==> src/rtl/calc_arb_pkg.sv <==
// Shared types and constants for the two-requester calculator arbiter.
package calc_arb_pkg;
    typedef enum logic [1:0] {
        IDLE  = 2'd0,
        ISSUE = 2'd1,
        WAIT  = 2'd2,
        RESP  = 2'd3
    } state_t;

    localparam int OP_W        = 2;
    localparam int DEF_TIMEOUT = 15;
endpackage

==> src/rtl/arb_rr2.sv <==
// Two-way round-robin picker: a lone requester always wins, ptr breaks ties.
module arb_rr2 (
    input  logic [1:0] valid,
    input  logic       ptr,
    output logic [1:0] grant,
    output logic       gidx
);
    always_comb begin
        gidx  = (valid == 2'b11) ? ptr : valid[1];
        grant = 2'b00;
        if (valid[gidx]) begin
            grant = gidx ? 2'b10 : 2'b01;
        end
    end
endmodule

==> src/rtl/calc_arbiter.sv <==
// Shares one calculator between two requesters: round-robin accept, go/done
// sequencing, response hold and a watchdog that aborts and resets a hung calc.
module calc_arbiter
    import calc_arb_pkg::*;
#(
    parameter int WIDTH   = 4,
    parameter int TIMEOUT = DEF_TIMEOUT
) (
    input  logic             clk,
    input  logic             rst,
    input  logic [1:0]       req_valid,
    output logic [1:0]       req_ready,
    input  logic [OP_W-1:0]  req_op0,
    input  logic [WIDTH-1:0] req_a0,
    input  logic [WIDTH-1:0] req_b0,
    input  logic [OP_W-1:0]  req_op1,
    input  logic [WIDTH-1:0] req_a1,
    input  logic [WIDTH-1:0] req_b1,
    output logic [1:0]       rsp_valid,
    input  logic [1:0]       rsp_ready,
    output logic [WIDTH-1:0] rsp_data,
    output logic             rsp_err,
    output logic             calc_go,
    output logic             calc_rst,
    output logic [OP_W-1:0]  calc_op,
    output logic [WIDTH-1:0] calc_a,
    output logic [WIDTH-1:0] calc_b,
    input  logic             calc_done,
    input  logic [WIDTH-1:0] calc_result
);
    localparam int CNT_W = $clog2(TIMEOUT) + 1;

    state_t           state, state_nx;
    logic             ptr, owner;
    logic [CNT_W-1:0] cnt;
    logic [1:0]       grant;
    logic             gidx;
    logic             accept, timeout_hit, rsp_take;

    arb_rr2 u_arb (
        .valid (req_valid),
        .ptr   (ptr),
        .grant (grant),
        .gidx  (gidx)
    );

    assign accept      = (state == IDLE) && (grant != 2'b00);
    assign timeout_hit = (cnt == CNT_W'(TIMEOUT - 1));
    assign rsp_take    = (state == RESP) && rsp_ready[owner];

    always_ff @(posedge clk or posedge rst) begin
        if (rst) state <= IDLE;
        else     state <= state_nx;
    end

    always_comb begin
        state_nx = state;
        case (state)
            IDLE:    if (accept) state_nx = ISSUE;
            ISSUE:   state_nx = WAIT;
            WAIT:    if (calc_done || timeout_hit) state_nx = RESP;
            RESP:    if (rsp_take) state_nx = IDLE;
            default: state_nx = IDLE;
        endcase
    end

    // req_ready is gated by rst so every output reads 0 while reset is held.
    always_comb begin
        req_ready = (state == IDLE && !rst) ? grant : 2'b00;
        calc_go   = (state == ISSUE);
        rsp_valid = 2'b00;
        if (state == RESP) rsp_valid = owner ? 2'b10 : 2'b01;
    end

    always_ff @(posedge clk or posedge rst) begin
        if (rst) begin
            ptr      <= 1'b0;
            owner    <= 1'b0;
            cnt      <= '0;
            calc_op  <= '0;
            calc_a   <= '0;
            calc_b   <= '0;
            rsp_data <= '0;
            rsp_err  <= 1'b0;
            calc_rst <= 1'b0;
        end else begin
            calc_rst <= 1'b0;
            case (state)
                IDLE: if (accept) begin
                    owner   <= gidx;
                    calc_op <= gidx ? req_op1 : req_op0;
                    calc_a  <= gidx ? req_a1  : req_a0;
                    calc_b  <= gidx ? req_b1  : req_b0;
                end
                ISSUE: cnt <= '0;
                WAIT: begin
                    // Saturating count so a stuck compare can never wrap.
                    if (cnt != '1) cnt <= cnt + CNT_W'(1);
                    if (calc_done) begin
                        rsp_data <= calc_result;
                        rsp_err  <= 1'b0;
                    end else if (timeout_hit) begin
                        rsp_data <= '0;
                        rsp_err  <= 1'b1;
                        calc_rst <= 1'b1;
                    end
                end
                RESP: if (rsp_take) ptr <= ~owner;
                default: ;
            endcase
        end
    end
endmodule

==> config.mk <==
export PLATFORM = asap7
export DESIGN_NAME = calc_arbiter
export DESIGN_NICKNAME = d
export VERILOG_FILES = /design/src/rtl/calc_arb_pkg.sv /design/src/rtl/arb_rr2.sv /design/src/rtl/calc_arbiter.sv
export SDC_FILE = /design/constraint.sdc
export NUM_CORES = 1
export LEC_CHECK = 0
export BUFFER_PORTS_ARGS = -buffer_cell BUFx2_ASAP7_75t_R
export CAP_MARGIN = 10
export CORE_UTILIZATION = 38
export CORNER = WC
export DETAILED_ROUTE_END_ITERATION = 6
export GPL_ROUTABILITY_DRIVEN = 0
export PLACE_DENSITY = 0.66
export SLEW_MARGIN = 20
export SYNTH_ARGS = -nofsm -noshare
export SYNTH_HDL_FRONTEND = slang
export SYNTH_SLANG_ARGS = --single-unit
==> constraint.sdc <==
# times in ps, capacitances in fF
create_clock -name clk -period 335 [get_ports clk]
set_input_delay 33.5 -clock clk [delete_from_list [all_inputs] [get_ports clk]]
set_output_delay 33.5 -clock clk [all_outputs]
set_load 1 [all_outputs]
==> results.cfg, run 1 <==
[logic_synthesis]
yosysSeqAreaShare_pct = 45.61
synthAdderAreaFrac_pct = 0.6316
yosys.area.top_type_share_pct = 45.61
synthSimpleGateAreaFrac_pct = 15.79
yosysTopAreaCell = DFFASRHQNx1
syn_inst = 147
synth-compound-area-share_pct = 25.75
synth_comb_area_leader = compound AO/OA/AOI/OAI gates
synth.distinct_cells = 28
syn-cell-area_um2 = 20.78
ys_warn_count = 1
avgSynthCellArea_um2 = 0.1413
synth_area_leaders = DFFASRHQNx1 (46%), AOI22x1 (8.4%), AOI21x1 (6.7%)
ys_ff_latch = 25
synthXorXnorAreaFrac_pct = 0

[critical_path]
cp.depth = 4
worstSetupEndpoint = rsp_valid[1]
r2r_start = state[1]$_DFFE_PP0P_
path_cells = BUFx6f -> OR3x1 -> INVx1 -> BUFx3
critPathRequiredTime_ps = 302
worstPathMaxFanout = 7
slowest_delay_ps = 118
crit_start = state[0]$_DFFE_PP0P_
cp-start-kind = register
cp-end-kind = output pin
crit_family = flip-flops
rr_worst_depth = 7
cp.buffers_inverters = 3
reg2reg_to = calc_a[2]$_DFFE_PP0P_
criticalPathCategory = reg -> out
cp.arrival_ps = 320
slowest_stage = DFFASRHQNx1
rrSetupSlack_ps = -8

[detailed_routing]
wl_m3_um = 221
drt-m2-wl_um = 157
drt-pass1-iter-count = 2
dr_wl_m4_um = 40
drtAntennaViolNets = 0
drc = 0
via_per_inst = 5.251
post_drt_wl_per_cell_um = 1.350
routed_wl_um = 447
drtIter0Drc = 44
num_vias = 1738

[floorplanning]
rows = 27
io_pins = 52
die_area_um2 = 88.25
die_y_um = 9.394
start_util_pct = 38.81
coreArea_um2 = 53.54
fp.dieW_um = 9.394

[status]
violations = negative setup slack
status = finished with violations

[power_and_ir_drop]
vdd_drop_max_mv = 2.786
p_leak_uw = 0.3214
power_density_nw_per_um2 = 12320
finalPower_uw = 393.3
p_seq_share_pct = 33.1
p_switching_uw = 149.1
clkPwrFrac_pct = 7.5
intPower_uw = 243.9
combPwrFrac_pct = 59.4
swShare_pct = 37.91

[global_route]
grt_pass1_wl_um = 743
grt_pass1_vias = 1745
grt_max_degree = 20
globalRouteTotalUtil_pct = 6.629
overflow = 0

[clocking]
clk_latency_ps = 74
h-tree-depth = 1
cts.root.buffer_cell = BUFx2
clk_pin_slew_ps = 63
clock-sinks = 25
cts_tree = built
cts_made_buffers = 3
cts_buffer_depth = 2

[place]
hpwl_um = 328.5
preCtsSetupSlack_ps = 19.01
port_buffers = 51
post_dp_cell_area_um2 = 27.19

[run]
cap_violations = 0

[sta]
max_freq_mhz = 2825
clock_skew_ps = 7.147
setup_tns_ps = -104.0
worst_slew_pin_slew_ps = 126.6
slew_headroom_pct = 60.45
fin_crit_ps = 354.0
finalCritPeriodShare_pct = 105.7
final-setup-viol-count = 14
worst_slack_ps = -18.98
rsz0062_at_grt = yes
slew_viol_final = 0
finalHoldViolCount = 0

[layout]
drive_gt1_share_pct = 49.46
n_antenna_cell = 0
fin_nets = 309
final_area_um2 = 31.92
area_growth_pct = 53.62

[hold_path]
min_path_type = in -> reg
-- cells by family after synthesis --
kind of cell               count (synthesis)
other                                      1
AOI/OAI and AO/OA                         43
DFF                                       25
and+or+nand+nor                           35
adders and majority gates                  1
buffers and inverters                     42
-- synth_stat cells --
master	number
AND2x2	4
AND2x4	1
AND3x1	1
AND4x1	2
AND5x1	1
AO21x1	3
AO32x1	6
AOI211x1	1
AOI21x1	12
AOI22x1	12
BUFx2	11
BUFx3	2
BUFx6f	2
DFFASRHQNx1	25
INVx1	25
INVx2	1
INVx3	1
MAJx2	1
NAND2x1	16
NAND3x1	1
NOR2x1	4
OA211x2	2
OA21x2	1
OAI21x1	5
OAI22x1	1
OR3x1	4
OR4x2	1
TIEHIx1	1
-- how the worst min path moves through the flow --
stage                      start                    end  slack, ps  depth (start not counted)
global placement       calc_done    rsp_err$_DFFE_PP0P_         69                          2
global route           req_a1[1]  calc_a[1]$_DFFE_PP0P_          2                          4
floorplan           rsp_ready[0]        ptr$_DFFE_PP0P_         47                          2
CTS                 rsp_ready[1]   state[0]$_DFFE_PP0P_        0.7                          4
finish                 req_a1[1]  calc_a[1]$_DFFE_PP0P_          9                          4
detailed placement     calc_done    rsp_err$_DFFE_PP0P_         69                          2
-- per-layer routing --
layer / track usage, % / part of all wire (%) / vias to the layer above
M7: 0 / 0 / -
M6: 0 / 0 / 0
M5: 3.700 / 6.5 / 0
M4: 2.469 / 8.9 / 32
M3: 13.19 / 49 / 94
M2: 13.17 / 35 / 893
M1: - / - / 719
-- area by class of cell --
cell class | instances | area [µm²]
Tie cell | 25 | 1.094
Multi-Input combinational cell | 79 | 8.952
Timing Repair Buffer | 117 | 9.273
Inverter | 27 | 1.254
Clock buffer | 4 | 0.2916
Tap cell | 54 | 1.575
Sequential cell | 25 | 9.477
Fill cell | 284 | 21.62
-- metrics by stage --
stage,hold slack (ps),std cells,utilization [%]
after floorplan,46.57,171,-
after global placement,69.14,277,50.79
after detailed placement,68.72,277,50.79
after CTS,0.7494,324,58.55
after global routing,1.627,331,59.61
final,8.969,331,59.61
-- registers in the layout, summed over array words and instances, names as in the netlist --
name      flops
calc_a        4
calc_b        4
calc_op       2
calc_rst      1
cnt           5
owner         1
ptr           1
rsp_data      4
rsp_err       1
state         2
-- placed cells by master (no fill, tap or decap) --
master,count
BUFx2,102
DFFASRHQNx1,25
TIEHIx1,25
INVx1,24
NAND2x1,15
AOI21x1,12
AOI22x1,12
BUFx3,11
BUFx6f,8
AO32x1,6
OAI21x1,5
OR3x1,4
NOR2x1,3
AND2x2,3
INVx2,2
AND2x4,2
AO21x1,2
AND4x1,2
OA211x2,2
OR4x2,1
INVx4,1
AOI211x1,1
NAND2x2,1
AO21x2,1
OAI22x1,1
NOR2x2,1
NAND3x1,1
MAJx2,1
OA21x2,1
AND3x1,1
AND5x1,1
-- power groups by stage --
stage	clock [µW]	sequential, µW	combinational [µW]
2_1_floorplan	0	136	146
3_3_place_gp	0	133	184
3_5_place_dp	0	134	184
4_1_cts	30.4	130	223
5_1_grt	32.5	132	245
6_report	29.5	130	234
-- what timing repair did --
item	CTS	global route
gates cloned	1	0
gates resized for setup	22	3
hold buffers	30	1
hold endpoints to repair	23	1
endpoints found under the setup margin	5	22
setup buffers	12	6
pin swaps	14	8
-- worst register-to-register path: cells and delay by family (launching register included) --
| kind | cells | stage delay, ps |
|---|---|---|
| AOI/OAI and AO/OA | 3 | 81 |
| buffers and inverters | 3 | 110 |
| DFF | 1 | 108 |
| and+or+nand+nor | 1 | 15 |
No activity file was read; power rests on OpenSTA's default activity.
==> run 2: changes to the inputs <==
--- a/config.mk
+++ b/config.mk
@@ -7,11 +7,11 @@
 export LEC_CHECK = 0
 export BUFFER_PORTS_ARGS = -buffer_cell BUFx2_ASAP7_75t_R
 export CAP_MARGIN = 10
-export CORE_UTILIZATION = 38
+export CORE_UTILIZATION = 47
 export CORNER = WC
 export DETAILED_ROUTE_END_ITERATION = 6
 export GPL_ROUTABILITY_DRIVEN = 0
-export PLACE_DENSITY = 0.66
+export PLACE_DENSITY = 0.78
 export SLEW_MARGIN = 20
 export SYNTH_ARGS = -nofsm -noshare
 export SYNTH_HDL_FRONTEND = slang
==> run 2 against run 1 <==
  * The run still ends with negative setup slack unresolved
  * Via count up 2.1%
  * Critical path depth stayed put
  * First-iteration DRC count down 32%
  * Cell count decreased by 3.6%
  * Clock skew rose by 0.12 ps
  * Largest cell class unchanged
==> results.cfg, run 2 (same netlist as run 1, synthesis figures left out) <==
[sta]
max_freq_mhz = 2737
slew_headroom_pct = 51.99
worst_slew_pin_slew_ps = 153.6
worst_slack_ps = -30.40
finalCritPeriodShare_pct = 109.1
clock_skew_ps = 7.272
fin_crit_ps = 365.4
slew_viol_final = 0
finalHoldViolCount = 0
final-setup-viol-count = 16
holdWs_ps = 0.7520
rsz0062_at_grt = yes

[detailed_routing]
routed_wl_um = 479
drtAntennaViolNets = 0
drc = 0
drtIter0Drc = 30
drt-pass1-iter-count = 3
post_drt_wl_per_cell_um = 1.502
via_per_inst = 5.564
num_vias = 1775

[critical_path]
critPathRequiredTime_ps = 302
cp-start-kind = register
cp.arrival_ps = 332
cp-end-kind = output pin
criticalPathCategory = reg -> out
worstPathMaxFanout = 5

[global_route]
grt_max_degree = 23
grt_pass1_wl_um = 726
globalRouteTotalUtil_pct = 7.417
grt_pass1_vias = 1703
overflow = 0

[clocking]
clk_latency_ps = 73
clock-sinks = 25
clk_pin_slew_ps = 63
h-tree-depth = 1
cts_buffer_depth = 2
cts.root.buffer_cell = BUFx2
cts_made_buffers = 3
cts_tree = built

[floorplanning]
start_util_pct = 48.67
coreArea_um2 = 42.69
die_y_um = 8.648
die_area_um2 = 74.79
io_pins = 52
fp.dieW_um = 8.648
rows = 24

[layout]
drive_gt1_share_pct = 48.34
final_cell_mix = BUFx2 (101), DFFASRHQNx1 (25), TIEHIx1 (25), INVx1 (24), NAND2x1 (15)
fin_nets = 303
n_fill_cell = 242
seq_area_um2 = 9.477
largest_reg_flops = 5
multiInputGateArea_um2 = 8.952
top_register = cnt
final_area_um2 = 31.10
n_antenna_cell = 0
area_growth_pct = 49.69
final_common_cell = BUFx2

[place]
hpwl_um = 317.3
post_dp_cell_area_um2 = 26.87
port_buffers = 51

[power_and_ir_drop]
intPower_uw = 238.1
vdd_drop_max_mv = 3.494
p_switching_uw = 150.8
p_seq_share_pct = 33.6
power_density_nw_per_um2 = 12520
combPwrFrac_pct = 58.9
swShare_pct = 38.75
clkPwrFrac_pct = 7.5
p_leak_uw = 0.3061

[status]
status = finished with violations
violations = negative setup slack

[hold_path]
min_path_type = in -> reg

[run]
cap_violations = 0
[run 2: cell types whose count changed in the layout (fill, tap and decap cells not counted)]
| cell | change |
|---|---|
| BUFx3 | -3 |
| BUFx2 | -1 |
| INVx4 | -1 |
| INVx3 | +1 |
| BUFx6f | -2 |
[run 2: through the flow]
step	util (%)	worst slack, ps	cells	power, µW	setup TNS, ps
after floorplan	-	-11.38	171	281.7	-11.38
after global placement	62.94	17.78	269	315.3	0
after detailed placement	62.94	15.93	269	316.3	0
after CTS	70.01	-27.88	308	364.0	-137.5
after global routing	72.85	-42.00	319	402.8	-571.5
final	72.85	-30.40	319	389.2	-363.9
[run 2: final cells by class]
cell class              instances  area share [%]
flip-flops and latches         25           30.47
multi-input cells              79           28.79
well taps                      48           4.501
tie cells                      25           3.516
inverters                      27           3.985
clock buffers                   4          0.9376
repair buffers                111           27.80
[run 2: layer usage]
metal  wire [µm]  global-route usage [%]  vias to the layer above
M1             -                       -                      707
M2           172                   15.88                      920
M3           243                   15.14                      117
M4            43                   2.069                       31
M5            20                   3.022                        0
M6             0                       0                        0
M7             0                       0                        -
[run 2: path summary, 6_finish.rpt]
| kind | start | end | slack, ps | cells past startpoint |
|---|---|---|---|---|
| worst min register to register | calc_b[2]$_DFFE_PP0P_ | calc_b[2]$_DFFE_PP0P_ | 82 | 1 |
| min in group asynchronous | rst | state[1]$_DFFE_PP0P_ | 17 | 4 |
| worst max register to register | state[1]$_DFFE_PP0P_ | owner$_DFFE_PP0P_ | -26 | 6 |
| max in group asynchronous | rst | rsp_err$_DFFE_PP0P_ | 176 | 5 |
| worst max-delay path | state[1]$_DFFE_PP0P_ | rsp_valid[1] | -30 | 4 |
| worst min-delay path | rsp_ready[1] | state[0]$_DFFE_PP0P_ | 0.8 | 4 |
[run 2: repair_timing]
action / 4_1_cts / 5_1_grt
resized for setup: 7 / 11
gates cloned: 0 / 2
pin swaps: 1 / 10
hold buffers: 30 / 0
endpoints found under the setup margin: 5 / 20
setup buffers: 5 / 9
endpoints found under the hold margin: 20 / 0
[run 2: power groups by stage]
stage / sequential (µW) / clock [µW] / combinational (µW)
6_report: 131 / 29.3 / 229
5_1_grt: 133 / 31.0 / 239
4_1_cts: 131 / 29.8 / 203
3_5_place_dp: 134 / 0 / 183
3_3_place_gp: 133 / 0 / 182
2_1_floorplan: 136 / 0 / 146
[run 2: worst max-delay path: stages, from the launching register on]
cell and delay (ps):
DFFASRHQNx1 123, BUFx3 49, OR3x1 47, INVx1 15
BUFx3 25
==> run 3: changes to the inputs <==
--- a/config.mk
+++ b/config.mk
@@ -12,6 +12,7 @@
 export DETAILED_ROUTE_END_ITERATION = 6
 export GPL_ROUTABILITY_DRIVEN = 0
 export PLACE_DENSITY = 0.78
+export SETUP_SLACK_MARGIN = 2.0
 export SLEW_MARGIN = 20
 export SYNTH_ARGS = -nofsm -noshare
 export SYNTH_HDL_FRONTEND = slang
==> run 3 against run 2 <==
  * Clock power about the same
  * Total power increased by 0.32%
  * Cell count did not move
  * Largest cell class unchanged
  * Worst hold slack improved by 1.0 ps
  * Global-route usage unchanged
  * Non-clock buffer count is the same
  * Critical endpoint unchanged
  * Worst setup slack improved by 0.86 ps
  * Critical path type unchanged
  * Design area increased by 0.28%
  * Sequential share of layout area shrank 0.085 points
  * Maximum frequency up 0.23%
  * Via count is 0.45% higher
  * The run still ends with negative setup slack unresolved
  * Combinational power about the same
==> results.cfg, run 3 (same netlist as run 1, synthesis figures left out) <==
[status]
status = finished with violations
violations = negative setup slack

[global_route]
overflow = 0
grt_pass1_vias = 1703
grt_pass1_wl_um = 726
grt_max_degree = 23
globalRouteTotalUtil_pct = 7.417

[critical_path]
r2r_start = state[1]$_DFFE_PP0P_
cp-end-kind = output pin
worstPathMaxFanout = 5
criticalPathCategory = reg -> out
critPathRequiredTime_ps = 302
rr_worst_depth = 7
cp.arrival_ps = 331
rrSetupSlack_ps = -26
cp-start-kind = register
reg2reg_to = calc_a[2]$_DFFE_PP0P_

[floorplanning]
fp.dieW_um = 8.648
start_util_pct = 48.67
io_pins = 52
rows = 24
die_y_um = 8.648
die_area_um2 = 74.79
coreArea_um2 = 42.69

[layout]
final_cell_mix = BUFx2 (99), DFFASRHQNx1 (25), TIEHIx1 (25), INVx1 (24), NAND2x1 (15)
final_common_cell = BUFx2
largest_reg_flops = 5
fin_cells = 319
n_antenna_cell = 0
drive_gt1_share_pct = 48.34
area_growth_pct = 50.11
top_register = cnt
final_area_um2 = 31.19
fin_nets = 303
finish.utilization_pct = 73.05

[clocking]
cts_tree = built
clk_latency_ps = 72
cts.root.buffer_cell = BUFx2
cts_made_buffers = 3
h-tree-depth = 1
clock-sinks = 25
clk_pin_slew_ps = 63
cts_buffer_depth = 2

[place]
preCtsSetupSlack_ps = 15.93
port_buffers = 51
post_dp_cell_area_um2 = 26.87
placedCellCount = 269
hpwl_um = 317.3

[sta]
finalHoldViolCount = 0
final-setup-viol-count = 15
slew_viol_final = 0
worst_slack_ps = -29.55
fin_crit_ps = 364.5
max_freq_mhz = 2743
worst_slew_pin_slew_ps = 150.1
clock_skew_ps = 6.798
finalCritPeriodShare_pct = 108.8
holdWs_ps = 1.768
rsz0062_at_grt = yes
slew_headroom_pct = 53.11

[power_and_ir_drop]
power_density_nw_per_um2 = 12520
vdd_drop_max_mv = 3.513
p_leak_uw = 0.3087

[detailed_routing]
via_per_inst = 5.589
routed_wl_um = 478
drt-pass1-iter-count = 3
post_drt_wl_per_cell_um = 1.498
drtAntennaViolNets = 0
drtIter0Drc = 40
num_vias = 1783
drc = 0

[hold_path]
holdPathStages = 4
hp-start = rsp_ready[1]
hold_end = state[0]$_DFFE_PP0P_
min_path_type = in -> reg

[run]
cap_violations = 0
[run 3: timing repair]
action,4_1_cts,5_1_grt
hold buffers,30,1
hold endpoints to repair,20,1
setup endpoints to repair,5,21
pin swaps,2,6
setup buffers,5,9
gates resized for setup,7,15
cloned,0,2
[run 3: layout make-up]
cell class | instances | area (µm²)
clock buffer | 4 | 0.2916
fill | 239 | 11.50
inverter | 27 | 1.239
multi-input combinational | 79 | 8.952
sequential | 25 | 9.477
tap | 48 | 1.400
tie | 25 | 1.094
timing repair buffer | 111 | 8.733
[run 3: power breakdown]
group	internal, µW	switching (µW)	total, µW
combinational	120	111	230
sequential	110	20.8	131
clock	9.50	19.7	29.2
total	239	151	390
[run 3: how the worst max path moves through the flow]
| stage | startpoint | endpoint | slack [ps] |
|---|---|---|---|
| floorplan | cnt[1]$_DFFE_PP0P_ | cnt[1]$_DFFE_PP0P_ | -11 |
| global placement | state[0]$_DFFE_PP0P_ | cnt[2]$_DFFE_PP0P_ | 18 |
| detailed placement | state[0]$_DFFE_PP0P_ | cnt[2]$_DFFE_PP0P_ | 16 |
| global route | state[1]$_DFFE_PP0P_ | rsp_valid[1] | -42 |
| CTS | state[1]$_DFFE_PP0P_ | rsp_valid[1] | -28 |
| finish | state[1]$_DFFE_PP0P_ | rsp_valid[1] | -30 |
[run 3: per-layer routing]
| layer | up-vias | routed length, µm | share of wire (%) | GRT usage, % |
|---|---|---|---|---|
| M7 | - | 0 | 0 | 0 |
| M5 | 0 | 19 | 4.0 | 3.022 |
| M3 | 127 | 241 | 50 | 15.14 |
| M6 | 0 | 0 | 0 | 0 |
| M4 | 29 | 44 | 9.2 | 2.069 |
| M2 | 920 | 172 | 36 | 15.88 |
| M1 | 707 | - | - | - |
[run 3: worst max-delay path: stages (launching register included)]
cell and delay, ps:
DFFASRHQNx1 123, BUFx3 49, OR3x1 47, INVx1 15
BUFx3 25
[run 3: stage by stage]
step                setup TNS, ps  total power [µW]
finish                     -340.2             390.5
global route               -546.2             403.9
CTS                        -137.5             364.0
detailed placement              0             316.3
global placement                0             315.3
floorplan                  -11.38             281.7
